==> config.mk <==
export PLATFORM = ihp-sg13g2
export DESIGN_NAME = bram_req_master
export DESIGN_NICKNAME = d
export VERILOG_FILES = /design/src/rtl/bram_req_master.sv
export SDC_FILE = /design/constraint.sdc
export NUM_CORES = 1
export LEC_CHECK = 0
export BUFFER_PORTS_ARGS = -buffer_cell sg13g2_buf_2
export CORE_UTILIZATION = 51
export CTS_BUF_LIST = sg13g2_buf_4 sg13g2_buf_8
export DETAILED_ROUTE_END_ITERATION = 6
export GPL_ROUTABILITY_DRIVEN = 0
export PLACE_DENSITY = 0.81
export SLEW_MARGIN = 20
export SYNTH_ARGS = -nofsm -noshare
export SYNTH_HDL_FRONTEND = slang
export SYNTH_SLANG_ARGS = --single-unit
==> constraint.sdc <==
create_clock -name clk -period 3 [get_ports clk]
set_input_delay 0.6 -clock clk [delete_from_list [all_inputs] [get_ports clk]]
set_output_delay 0.6 -clock clk [all_outputs]
set_load 0.1 [all_outputs]
==> src/rtl/bram_req_master.sv <==
// rtl/bram_req_master.sv - single-outstanding BRAM request master: one-word writes and sequential read bursts
// Drives the wrapper en/we/addr/din pins and returns read words over a valid/ready handshake.
module bram_req_master #(
  parameter int ADDR_WIDTH = 15,
  parameter int DATA_WIDTH = 32,
  parameter int LEN_WIDTH  = 8,
  parameter int TIMEOUT    = 15
) (
  input  logic                  clk,
  input  logic                  rst,
  input  logic                  cmd_valid,
  output logic                  cmd_ready,
  input  logic                  cmd_we,
  input  logic [ADDR_WIDTH-1:0] cmd_addr,
  input  logic [LEN_WIDTH-1:0]  cmd_len,
  input  logic [DATA_WIDTH-1:0] cmd_wdata,
  output logic [DATA_WIDTH-1:0] rd_data,
  output logic                  rd_valid,
  input  logic                  rd_ready,
  output logic                  done,
  output logic                  err,
  output logic                  mem_en,
  output logic                  mem_we,
  output logic [ADDR_WIDTH-1:0] mem_addr,
  output logic [DATA_WIDTH-1:0] mem_din,
  input  logic [DATA_WIDTH-1:0] mem_dout,
  input  logic                  mem_valid
);

  localparam int TW = $clog2(TIMEOUT + 1);

  typedef enum logic [2:0] {
    S_IDLE  = 3'd0,
    S_WRITE = 3'd1,
    S_REQ   = 3'd2,
    S_WAIT  = 3'd3,
    S_HOLD  = 3'd4,
    S_DONE  = 3'd5
  } state_t;

  state_t                state_q, state_d;
  logic [ADDR_WIDTH-1:0] addr_q, addr_d;
  logic [LEN_WIDTH-1:0]  rem_q, rem_d;
  logic [DATA_WIDTH-1:0] wdata_q, wdata_d;
  logic [TW-1:0]         timer_q, timer_d;

  logic                  mem_en_q, mem_en_d;
  logic                  mem_we_q, mem_we_d;
  logic [ADDR_WIDTH-1:0] mem_addr_q, mem_addr_d;
  logic [DATA_WIDTH-1:0] mem_din_q, mem_din_d;
  logic [DATA_WIDTH-1:0] rd_data_q, rd_data_d;
  logic                  rd_valid_q, rd_valid_d;
  logic                  done_q, done_d;
  logic                  err_q, err_d;

  logic                  timer_expired;

  assign timer_expired = (timer_q == TW'(TIMEOUT - 1));

  always_ff @(posedge clk) begin
    if (rst) begin
      state_q    <= S_IDLE;
      addr_q     <= '0;
      rem_q      <= '0;
      wdata_q    <= '0;
      timer_q    <= '0;
      mem_en_q   <= 1'b0;
      mem_we_q   <= 1'b0;
      mem_addr_q <= '0;
      mem_din_q  <= '0;
      rd_data_q  <= '0;
      rd_valid_q <= 1'b0;
      done_q     <= 1'b0;
      err_q      <= 1'b0;
    end else begin
      state_q    <= state_d;
      addr_q     <= addr_d;
      rem_q      <= rem_d;
      wdata_q    <= wdata_d;
      timer_q    <= timer_d;
      mem_en_q   <= mem_en_d;
      mem_we_q   <= mem_we_d;
      mem_addr_q <= mem_addr_d;
      mem_din_q  <= mem_din_d;
      rd_data_q  <= rd_data_d;
      rd_valid_q <= rd_valid_d;
      done_q     <= done_d;
      err_q      <= err_d;
    end
  end

  always_comb begin
    state_d = state_q;
    addr_d  = addr_q;
    rem_d   = rem_q;
    wdata_d = wdata_q;
    timer_d = timer_q;
    case (state_q)
      S_IDLE: begin
        if (cmd_valid) begin
          addr_d  = cmd_addr;
          rem_d   = cmd_len;
          wdata_d = cmd_wdata;
          if (cmd_we)
            state_d = S_WRITE;
          else if (cmd_len == '0)
            state_d = S_DONE;
          else
            state_d = S_REQ;
        end
      end
      S_WRITE: state_d = S_DONE;
      S_REQ: begin
        timer_d = '0;
        state_d = S_WAIT;
      end
      S_WAIT: begin
        // A response landing on the last timer cycle is still accepted.
        if (mem_valid)
          state_d = S_HOLD;
        else if (timer_expired)
          state_d = S_DONE;
        else
          timer_d = timer_q + 1'b1;
      end
      S_HOLD: begin
        if (rd_ready) begin
          addr_d  = addr_q + 1'b1;
          rem_d   = rem_q - 1'b1;
          state_d = (rem_q == LEN_WIDTH'(1)) ? S_DONE : S_REQ;
        end
      end
      S_DONE:  state_d = S_IDLE;
      default: state_d = S_IDLE;
    endcase
  end

  // Registered outputs are derived from the next state so they line up with it.
  always_comb begin
    mem_en_d   = (state_d == S_WRITE) || (state_d == S_REQ);
    mem_we_d   = (state_d == S_WRITE);
    mem_addr_d = mem_en_d ? addr_d : mem_addr_q;
    mem_din_d  = (state_d == S_WRITE) ? wdata_d : mem_din_q;
    rd_data_d  = rd_data_q;
    if (state_q == S_WAIT && mem_valid)
      rd_data_d = mem_dout;
    rd_valid_d = (state_d == S_HOLD);
    done_d     = (state_d == S_DONE);
    err_d      = (state_q == S_WAIT) && !mem_valid && timer_expired;
  end

  assign cmd_ready = (state_q == S_IDLE);
  assign mem_en    = mem_en_q;
  assign mem_we    = mem_we_q;
  assign mem_addr  = mem_addr_q;
  assign mem_din   = mem_din_q;
  assign rd_data   = rd_data_q;
  assign rd_valid  = rd_valid_q;
  assign done      = done_q;
  assign err       = err_q;

endmodule

**Word level (Yosys, flattened, before mapping)**

Index checks and enable logic that the tools add are counted.

- Register bits: 146
- Bits of input ports: 93
- Output and inout bits: 85
- Word-level logic and storage cells: 60

- Add/sub/neg operators: 3
- Equal/unequal tests: 14
- Mux-type cells: 19
- Reduce and logical (&&, ||, !) cells: 11

Operators with widths:

| cell | number |
|---|---|
| 32-bit two-way mux | 2 |
| 15-bit two-way mux | 2 |
| 15-bit one-hot mux with 2 select lines | 1 |
| 3-bit two-way mux | 7 |
| 8-bit two-way mux | 2 |
| 8-bit one-hot mux with 2 select lines | 1 |
| 15-bit by 1-bit adder with 15-bit output (second input constant) | 1 |
| 3-bit one-hot mux with 5 select lines | 1 |
| 3-bit by 2-bit == test with 1-bit output (second input constant) | 3 |
| 3-bit == test (second input constant) | 3 |
| 8-bit by 1-bit == test with 1-bit output (second input constant) | 1 |
| 8-bit logical NOT | 1 |
| 4-bit two-way mux | 2 |
| 2-bit != test (second input constant) | 4 |
| 4-bit one-hot mux with 2 select lines | 1 |
| 8-bit by 1-bit subtractor with 8-bit output (second input constant) | 1 |
| 3-bit by 1-bit == test with 1-bit output (second input constant) | 2 |
| 3-bit AND reduction | 2 |
| 4-bit by 1-bit adder with 4-bit output (second input constant) | 1 |
| 4-bit == test (second input constant) | 1 |
| 2-bit nonzero test | 2 |
| 1-bit logical AND | 3 |
| 3-bit logical NOT | 1 |
| 1-bit logical NOT | 1 |
| 1-bit logical OR | 1 |

**Logic depth before layout (Yosys ltp)**

Gate-level depths: netlist of run 1.

- Word-level depth: 7
- Gate-level depth with buffers: 10
- Gate-level depth less buffers: 6

**Worst setup path before layout of run 1**

Ideal clock, no wire load.

- Kind: register to register
- Start point: register state_q[0]
- End point: register mem_addr_q[11] (netlist: mem_addr[11])
- Setup time: 122 ps
- Data arrival time: 1844 ps
- Data required time: 2878 ps
- Slack: 1034 ps
- Stages on the path, launching flop included: 11
- Buffers on the path: 4
- Clock period less this slack: 1966 ps
- Cell sequence: dfrbpq_1 buf_8 nor3_2 and2_1 buf_4 a221oi_1 or4_1 o21ai_1 buf_8 buf_16 mux2_1

- Elaborated cells on any way between the ends: 14
- Classes of those cells: eq/ne: 6; mux: 6; reduce/logical: 2

RTL lines:

| element | line | RTL |
|---|---|---|
| from (decl) | 41 | `state_t state_q, state_d;` |
| from (signal assigned) | 76 | `state_q <= state_d;` |
| 3-bit logical NOT (*) | - |  |
| via cmd_ready | 12 | `output logic cmd_ready,` |
| 3-bit one-hot mux with 5 select lines | 98 | `case (state_q)` |
| 3-bit by 1-bit == test with 1-bit output or 3-bit by 2-bit == test with 1-bit output (tied branches) | 140 | `mem_en_d = (state_d == S_WRITE) \|\| (state_d == S_REQ);` |
| 1-bit logical OR | 140 |  |
| to (signal assigned) | 83 | `mem_addr_q <= mem_addr_d;` |
| to (decl) | 49 | `logic [ADDR_WIDTH-1:0] mem_addr_q, mem_addr_d;` |

The timed path passes the listed nets; every way through them passes the cells marked *.
A chain may end at the register's enable or synchronous reset.

**Worst setup path after layout of run 1**

- Start point: input port cmd_len[6]
- End point: register mem_addr_q[13] (netlist: mem_addr[13])

- Cells in the longest elaborated chain, start to end: 7
- Elaborated cells on any way between the ends: 8
- Classes of those cells: eq/ne: 2; mux: 4; reduce/logical: 2

RTL lines:

| element | line | RTL |
|---|---|---|
| from (decl) | 15 | `input logic [LEN_WIDTH-1:0] cmd_len,` |
| 8-bit logical NOT (*) | 106 | `else if (cmd_len == '0)` |
| 3-bit two-way mux (*) | 106 |  |
| 3-bit two-way mux (*) | 104 | `if (cmd_we)` |
| 3-bit two-way mux (*) | 100 | `if (cmd_valid) begin` |
| 3-bit one-hot mux with 5 select lines (*) | 98 |  |
| 3-bit by 1-bit == test with 1-bit output or 3-bit by 2-bit == test with 1-bit output (tied branches) | 140 |  |
| 1-bit logical OR (*) | 140 |  |

Mark *: on every way between the ends. The rest lies on a longest branch, timed or not.

==> flow_metrics.py, run 1 <==
metrics = {
    "clock_tree": {
        "cts_max_level": 5,
        "root_buffer": "buf_8",
        "hold_buffers": 0,
        "cts_tree": "done",
        "post_cts_resize_count": 0,
        "cts_buffers": 49,
        "clk_pin_slew_ns": 0.02,
        "cts.path.max_buffers": 3,
        "clock_latency_ns": 0.30,
        "cts.sinks": 146,
        "cts_setup_buffers": 0,
    },
    "min_path": {
        "hp-class": "register to register",
        "min_from": "rd_data[30]$_SDFFE_PP0P_",
    },
    "placement": {
        "hpwl_um": 20300,
        "placed_cells": 1066,
        "port_buffers": 177,
    },
    "drt": {
        "wl_metal3_um": 11700,
        "drt_wl_total_um": 25900,
        "via_per_inst": 5.26,
        "firstDrtPassIters": 4,
        "drtAntennaViolNets": 0,
        "top_layer": "Metal4",
        "drtIter0Drc": 457,
        "drt-metal2-wl_um": 13700,
        "wl_per_cell_um": 22.9,
        "remaining_drc_errors": 0,
        "vias": 5944,
        "wl_metal4_um": 531,
    },
    "floorplan": {
        "rows": 41,
        "start_util": 0.525,
        "taps": 0,
        "die_area_sq_um": 37700,
        "io_pins": 178,
        "dieWidth_um": 194,
        "coreArea_sq_um": 24600,
        "die_y_um": 194,
    },
    "global_route": {
        "track_usage": 0.0914,
        "grt_max_degree": 17,
        "grt_antenna_before_repair": 0,
        "overflow": 0,
        "first_global_vias": 6281,
        "grt_pass1_wl_um": 40300,
    },
    "synth": {
        "synth_area_sq_um": 12900,
        "ys.flop_type": "dfrbpq_1",
        "yosys_register_bits": 146,
        "synthCells": 741,
        "synth_seq_area_share": 0.553,
        "yosysWarnings": 1,
        "syn_area_per_cell_sq_um": 17.5,
        "yosysUniqueCellTypes": 34,
    },
    "timing": {
        "fmax_ghz": 0.464,
        "finClkSkew_ns": 0.00648,
        "drv_fanout": 1,
        "finalSetupViolations": 0,
        "final.setup.tns_ns": 0,
        "grt_setup_unrepaired": "no",
        "min_period_over_period": 0.718,
        "tightest_slew_ns": 0.637,
        "slew_violations": 0,
        "hold_viol": 0,
        "max_slew_margin": 0.746,
        "min_period_ns": 2.15,
    },
    "setup_path": {
        "slowest_stage": "o21ai_1",
        "crit_type": "input pin to register",
        "r2r_start": "state_q[2]$_SDFF_PP0_",
        "cpPeakStageDelay_ns": 0.51,
        "arrival_ns": 2.33,
        "crit_required_ns": 3.18,
        "cp-end-kind": "register",
        "start_kind": "input pin",
        "crit_path_start": "cmd_len[6]",
        "worstPathMaxFanout": 8,
        "cp_cell_sequence": "buf_2 -> nor4_1 -> a21o_1 -> a221oi_1 -> or4_1 -> o21ai_1 -> buf_4 -> mux2_1",
    },
    "power": {
        "ir_drop_uv": 5930,
        "p_leak_nw": 596,
        "powerDensity_nw_per_um2": 364,
    },
    "finish": {
        "areaGrowthSynthToFinish_pct": 29.2,
        "diodes": 0,
        "n_fill_cell": 1176,
        "drive_above_1_share": 0.207,
        "final_common_cell": "buf_2",
        "layout_common_cells": "buf_2 (177), dfrbpq_1 (146), tiehi (146)",
        "layoutNonFillerInstCount": 1129,
        "finalNetCount": 1210,
    },
    "outcome": {
        "status": "finished, violations left",
        "violations": "max-fanout violations",
    },
    "job": {
        "drv_cap": 0,
    },
}
metal layers:
layer,GRT usage,up-vias
Metal5,0,-
Metal4,0.000828,0
Metal3,0.146,93
Metal2,0.227,2595
Metal1,-,3256
cell type report:
cell class	count	area (sq um)	share of cell area
Multi-Input combinational cell	517	5100	0.305
Clock inverter	14	76.2	0.00456
Sequential cell	146	7150	0.428
Clock buffer	49	1160	0.0692
Tie cell	146	1060	0.0634
Timing Repair Buffer	243	2090	0.125
Inverter	14	76.2	0.00456
cell usage after synthesis (3+ instances only):
master / n / area [sq um]
nand4_1: 5 / 54.4
buf_1: 51 / 370
buf_2: 3 / 27.2
mux2_1: 51 / 925
a21o_1: 7 / 88.9
buf_8: 5 / 118
and2_1: 10 / 90.7
and4_1: 4 / 58.1
and3_1: 8 / 102
nor3_1: 14 / 127
o21ai_1: 32 / 290
nand2_1: 143 / 1040
nor4_2: 4 / 87.1
buf_4: 3 / 43.5
a221oi_1: 6 / 87.1
dfrbpq_1: 146 / 7150
a22oi_1: 11 / 119
or2_1: 3 / 27.2
xor2_1: 3 / 43.5
nor2_1: 32 / 232
nand3_1: 17 / 154
a21oi_1: 96 / 871
nor2b_1: 50 / 454
nor4_1: 6 / 65.3
nand3b_1: 5 / 63.5
nand2b_1: 4 / 36.3
inv_1: 14 / 76.2
power breakdown:
part           switching (mW)  internal, mW  total, mW
clock network           0.618          1.21       1.83
registers              0.0846          2.94       3.02
logic                   0.826         0.414       1.24
cell families after synthesis:
group | share of synthesized area
buffers and inverters | 0.0526
flip-flops | 0.553
multiplexers | 0.0715
XOR/XNOR | 0.00449
AND/OR/NAND/NOR | 0.205
other | 0.000561
AO/OA/AOI/OAI | 0.113
per-stage QoR:
stage	setup slack [ns]	cell area [sq um]	util	power, mW	hold WS [ns]
floorplan	1.03	14000	-	4.05	0.281
global route	0.719	16700	0.679	6.30	0.311
CTS	0.890	16700	0.679	6.11	0.297
global placement	0.585	15500	0.629	4.26	0.287
finish	0.847	16700	0.679	6.09	0.296
detailed placement	0.579	15500	0.629	4.28	0.291
state kept, by name, indices dropped and copies added, names as in the netlist, 3 cells and up:
signal,count
addr_q,15
rem_q,8
timer_q,4
rd_data,32
state_q,3
mem_din,32
mem_addr,15
wdata_q,32
critical path, delay by kind of cell:
family | cells | cell delay [ns]
compound gates | 3 | 0.79
simple gates | 2 | 0.41
buf+inv | 2 | 0.36
mux | 1 | 0.17
path summary, 6_finish.rpt:
check	end	slack [ns]	depth (start not counted)
max	mem_addr[13]$_SDFFE_PP0P_	0.85	8
min	rd_data[30]$_SDFFE_PP0P_	0.30	2
max reg2reg	mem_addr[13]$_SDFFE_PP0P_	0.90	9
min reg2reg	rd_data[30]$_SDFFE_PP0P_	0.30	2
Note: power is estimated with default switching activity, not from simulation.
==> run 2, diff against run 1 <==
==> constraint.sdc (replaced) <==
create_clock -name clk -period 2.15 [get_ports clk]
set_input_delay 0.43 -clock clk [delete_from_list [all_inputs] [get_ports clk]]
set_output_delay 0.43 -clock clk [all_outputs]
set_load 0.1 [all_outputs]
==> flow_metrics.py, run 2 (synthesis gave the netlist of run 1 again) <==
metrics = {
    "power": {
        "ir_drop_uv": 5980,
        "power.total_mw": 8.51,
        "powerDensity_nw_per_um2": 508,
        "p_leak_nw": 589,
    },
    "setup_path": {
        "start_kind": "register",
        "reg2reg_to": "mem_din[23]$_SDFFE_PP0P_",
        "reg2reg_depth": 9,
        "arrival_ns": 1.93,
        "worstPathMaxFanout": 8,
        "r2r_start": "state_q[2]$_SDFF_PP0_",
        "crit_type": "register to register",
        "setup.reg_to_reg.worst_slack_ns": 0.40,
        "cp-end-kind": "register",
        "crit_end": "mem_din[23]$_SDFFE_PP0P_",
        "crit_required_ns": 2.33,
        "crit_path_start": "state_q[2]$_SDFF_PP0_",
    },
    "clock_tree": {
        "hold_buffers": 0,
        "cts.path.max_buffers": 3,
        "root_buffer": "buf_8",
        "post_cts_resize_count": 0,
        "cts_tree": "done",
        "clk_pin_slew_ns": 0.02,
        "cts_buffers": 49,
        "cts_setup_buffers": 0,
        "cts_max_level": 5,
        "clock_latency_ns": 0.30,
        "cts.sinks": 146,
    },
    "drt": {
        "drtIter0Drc": 365,
        "via_per_inst": 5.33,
        "drt-metal2-wl_um": 13900,
        "drtAntennaViolNets": 0,
        "vias": 6049,
        "wl_per_cell_um": 23.2,
        "wl_metal4_um": 587,
        "firstDrtPassIters": 4,
        "wl_metal3_um": 11800,
        "drt_wl_total_um": 26300,
        "remaining_drc_errors": 0,
    },
    "floorplan": {
        "rows": 41,
        "die_y_um": 194,
        "coreArea_sq_um": 24600,
        "die_area_sq_um": 37700,
        "io_pins": 178,
        "dieWidth_um": 194,
        "start_util": 0.525,
        "taps": 0,
    },
    "placement": {
        "port_buffers": 177,
        "dpl-instance-area_sq_um": 15500,
        "hpwl_um": 20900,
    },
    "timing": {
        "min_period_over_period": 0.815,
        "slew_violations": 0,
        "min_period_ns": 1.75,
        "drv_fanout": 1,
        "finalSetupViolations": 0,
        "fmax_ghz": 0.571,
        "grt_setup_unrepaired": "no",
        "finClkSkew_ns": 0.00714,
        "hold_viol": 0,
        "final.setup.tns_ns": 0,
        "max_slew_margin": 0.804,
        "hold_ws_ns": 0.295,
        "tightest_slew_ns": 0.492,
    },
    "finish": {
        "multiInputGateArea_sq_um": 5100,
        "utilization": 0.680,
        "areaGrowthSynthToFinish_pct": 29.5,
        "finalNetCount": 1215,
        "regArea_sq_um": 7150,
        "layout_common_cells": "buf_2 (182), dfrbpq_1 (146), tiehi (146)",
        "n_fill_cell": 1220,
        "final_common_cell": "buf_2",
        "fin_area_sq_um": 16800,
        "diodes": 0,
        "drive_above_1_share": 0.211,
    },
    "global_route": {
        "grt_pass1_wl_um": 40600,
        "grt_max_degree": 17,
        "first_global_vias": 6300,
        "grt_antenna_before_repair": 0,
        "track_usage": 0.0922,
        "overflow": 0,
    },
    "outcome": {
        "status": "finished, violations left",
        "violations": "max-fanout violations",
    },
    "min_path": {
        "hp-class": "register to register",
    },
    "job": {
        "drv_cap": 0,
    },
}
run 2: layer usage:
layer,part of all wire,track usage
Metal5,0.00091,0
Metal4,0.022,0
Metal3,0.45,0.147
Metal2,0.53,0.230
run 2: stage by stage:
stage	std cells	setup WS, ns
after floorplan	886	0.184
after detailed placement	1071	0.200
after global routing	1134	0.235
after CTS	1134	0.407
after global placement	1071	0.238
final	1134	0.398
run 2: critical path, cell delays in order (launching register included):
cell and delay (ns):
dfrbpq_1 0.26, buf_1 0.18, inv_1 0.13, nand2_1 0.09, a21oi_1 0.23, inv_1 0.09
nand2b_1 0.05, buf_2 0.14, buf_1 0.24, mux2_1 0.21
run 2: where the power goes:
part           internal, mW  switching (mW)
clock                  1.68           0.865
sequential             4.10           0.123
combinational         0.583            1.15
total                  6.36            2.14
run 2: worst min-delay path by stage:
stage | slack [ns] | from | to | cells after the start
floorplan | 0.28 | rem_q[7]$_SDFFE_PP0P_ | rem_q[7]$_SDFFE_PP0P_ | 2
global placement | 0.29 | rd_data[10]$_SDFFE_PP0P_ | rd_data[10]$_SDFFE_PP0P_ | 2
detailed placement | 0.29 | rd_data[24]$_SDFFE_PP0P_ | rd_data[24]$_SDFFE_PP0P_ | 2
CTS | 0.28 | mem_valid | err$_SDFF_PP0_ | 2
global route | 0.27 | mem_valid | err$_SDFF_PP0_ | 2
finish | 0.30 | rd_data[4]$_SDFFE_PP0P_ | rd_data[4]$_SDFFE_PP0P_ | 2
run 2: layout make-up:
cell class	count	area share
sequential	146	0.427
multi-input combinational	517	0.304
timing repair buffer	248	0.128
clock buffer	49	0.0690
tie	146	0.0632
clock inverter	14	0.00455
inverter	14	0.00455
==> run 3, diff against run 2 <==
==> constraint.sdc (replaced) <==
create_clock -name clk -period 1.7 [get_ports clk]
set_input_delay 0.34 -clock clk [delete_from_list [all_inputs] [get_ports clk]]
set_output_delay 0.34 -clock clk [all_outputs]
set_load 0.1 [all_outputs]
==> flow_metrics.py, run 3 (synthesis gave the netlist of run 1 again) <==
metrics = {
    "job": {
        "drv_cap": 0,
    },
    "min_path": {
        "hp-class": "input pin to register",
        "min_delay_path_depth": 2,
        "min_from": "mem_valid",
        "hold_end": "err$_SDFF_PP0_",
    },
    "power": {
        "ir_drop_uv": 13400,
        "p_leak_nw": 578,
        "powerDensity_nw_per_um2": 639,
    },
    "setup_path": {
        "reg2reg_to": "mem_addr[4]$_SDFFE_PP0P_",
        "reg2reg_depth": 8,
        "crit_required_ns": 1.88,
        "cp-end-kind": "register",
        "start_kind": "register",
        "worstPathMaxFanout": 8,
        "crit_type": "register to register",
        "arrival_ns": 1.73,
        "r2r_start": "rem_q[3]$_SDFFE_PP0P_",
        "setup.reg_to_reg.worst_slack_ns": 0.15,
    },
    "drt": {
        "drtAntennaViolNets": 0,
        "via_per_inst": 5.35,
        "drt_wl_total_um": 26900,
        "wl_per_cell_um": 23.3,
        "firstDrtPassIters": 4,
        "drtIter0Drc": 347,
        "vias": 6161,
        "remaining_drc_errors": 0,
    },
    "clock_tree": {
        "cts_buffers": 49,
        "hold_buffers": 0,
        "root_buffer": "buf_8",
        "cts_max_level": 5,
        "clk_pin_slew_ns": 0.03,
        "cts.sinks": 146,
        "cts_tree": "done",
        "cts.path.max_buffers": 3,
        "clock_latency_ns": 0.30,
    },
    "timing": {
        "finalSetupViolations": 0,
        "setup_ws_ns": 0.151,
        "hold_viol": 0,
        "fmax_ghz": 0.646,
        "min_period_ns": 1.55,
        "min_period_over_period": 0.911,
        "drv_fanout": 1,
        "max_slew_margin": 0.817,
        "tightest_slew_ns": 0.459,
        "grt_setup_unrepaired": "no",
        "slew_violations": 0,
        "finClkSkew_ns": 0.00803,
    },
    "floorplan": {
        "start_util": 0.525,
        "dieWidth_um": 194,
        "taps": 0,
        "coreArea_sq_um": 24600,
        "die_area_sq_um": 37700,
        "io_pins": 178,
        "die_y_um": 194,
        "rows": 41,
    },
    "global_route": {
        "overflow": 0,
        "grt_antenna_before_repair": 0,
        "track_usage": 0.0958,
        "grt_max_degree": 17,
        "first_global_vias": 6517,
        "grt_pass1_wl_um": 42400,
    },
    "placement": {
        "hpwl_um": 21300,
        "port_buffers": 177,
        "dp_slack_ns": -0.0305,
        "placed_cells": 1088,
    },
    "finish": {
        "areaGrowthSynthToFinish_pct": 31.0,
        "diodes": 0,
        "layout_common_cells": "buf_2 (184), dfrbpq_1 (146), tiehi (146)",
        "finalNetCount": 1233,
        "final_common_cell": "buf_2",
        "layoutNonFillerInstCount": 1152,
        "drive_above_1_share": 0.214,
    },
    "outcome": {
        "violations": "max-fanout violations",
        "status": "finished, violations left",
    },
}
==> run 3: changes by cell type in the layout (fill, tap and decap cells not counted), sizes merged <==
cell and change:
buf +18
==> run 3: critical path, cell delays in order (launching register included) <==
cell and delay [ns]:
dfrbpq_1 0.23, nor4_2 0.20, and3_2 0.18, a221oi_1 0.09, or4_1 0.20, o21ai_1 0.15, buf_8 0.14, buf_8 0.09
mux2_1 0.16
==> run 3: power by group <==
group	switching [mW]	internal (mW)
clock network	1.09	2.13
logic	1.47	0.800
registers	0.156	5.18
total	2.72	8.11
==> run 3: cell type report <==
cell class	count	area, sq um
fillers	1195	7670
clock buffers	49	1160
flip-flops and latches	146	7150
inverters	14	76.2
multi-input cells	517	5100
tie cells	146	1060
clock inverters	14	76.2
repair buffers	266	2330
==> run 3: timing repair <==
action | in CTS | in global routing
gates resized for setup | 0 | 0
endpoints found under the setup margin | 0 | 1
setup buffers | 0 | 1
==> run 3: worst max path at each step <==
| stage | from | to |
|---|---|---|
| after floorplan | state_q[1]$_SDFF_PP0_ | mem_addr[11]$_SDFFE_PP0P_ |
| after global placement | cmd_len[2] | mem_addr[2]$_SDFFE_PP0P_ |
| after detailed placement | cmd_len[2] | mem_addr[4]$_SDFFE_PP0P_ |
| after CTS | rem_q[3]$_SDFFE_PP0P_ | mem_addr[4]$_SDFFE_PP0P_ |
| after global routing | rem_q[3]$_SDFFE_PP0P_ | mem_din[28]$_SDFFE_PP0P_ |
| final | rem_q[3]$_SDFFE_PP0P_ | mem_addr[4]$_SDFFE_PP0P_ |
==> run 3: per-stage QoR <==
step           setup TNS (ns)   util  power, mW  area [sq um]  hold WS (ns)
2_1_floorplan           -8.61      -       7.16         14000         0.281
3_3_place_gp                0  0.638       7.60         15700         0.284
3_5_place_dp           -0.295  0.638       7.64         15700         0.288
4_1_cts                     0  0.688       10.9         16900         0.188
5_1_grt                     0  0.688       11.2         17000         0.180
6_report                    0  0.688       10.8         17000         0.210
==> run 3: metal layers <==
layer   global-route usage  wire length, um  vias up
Metal3               0.149            11800      127
Metal2               0.242            14300     2732
Metal1                   -                -     3302
Metal4             0.00225              789        0
Metal5                   0                0        -
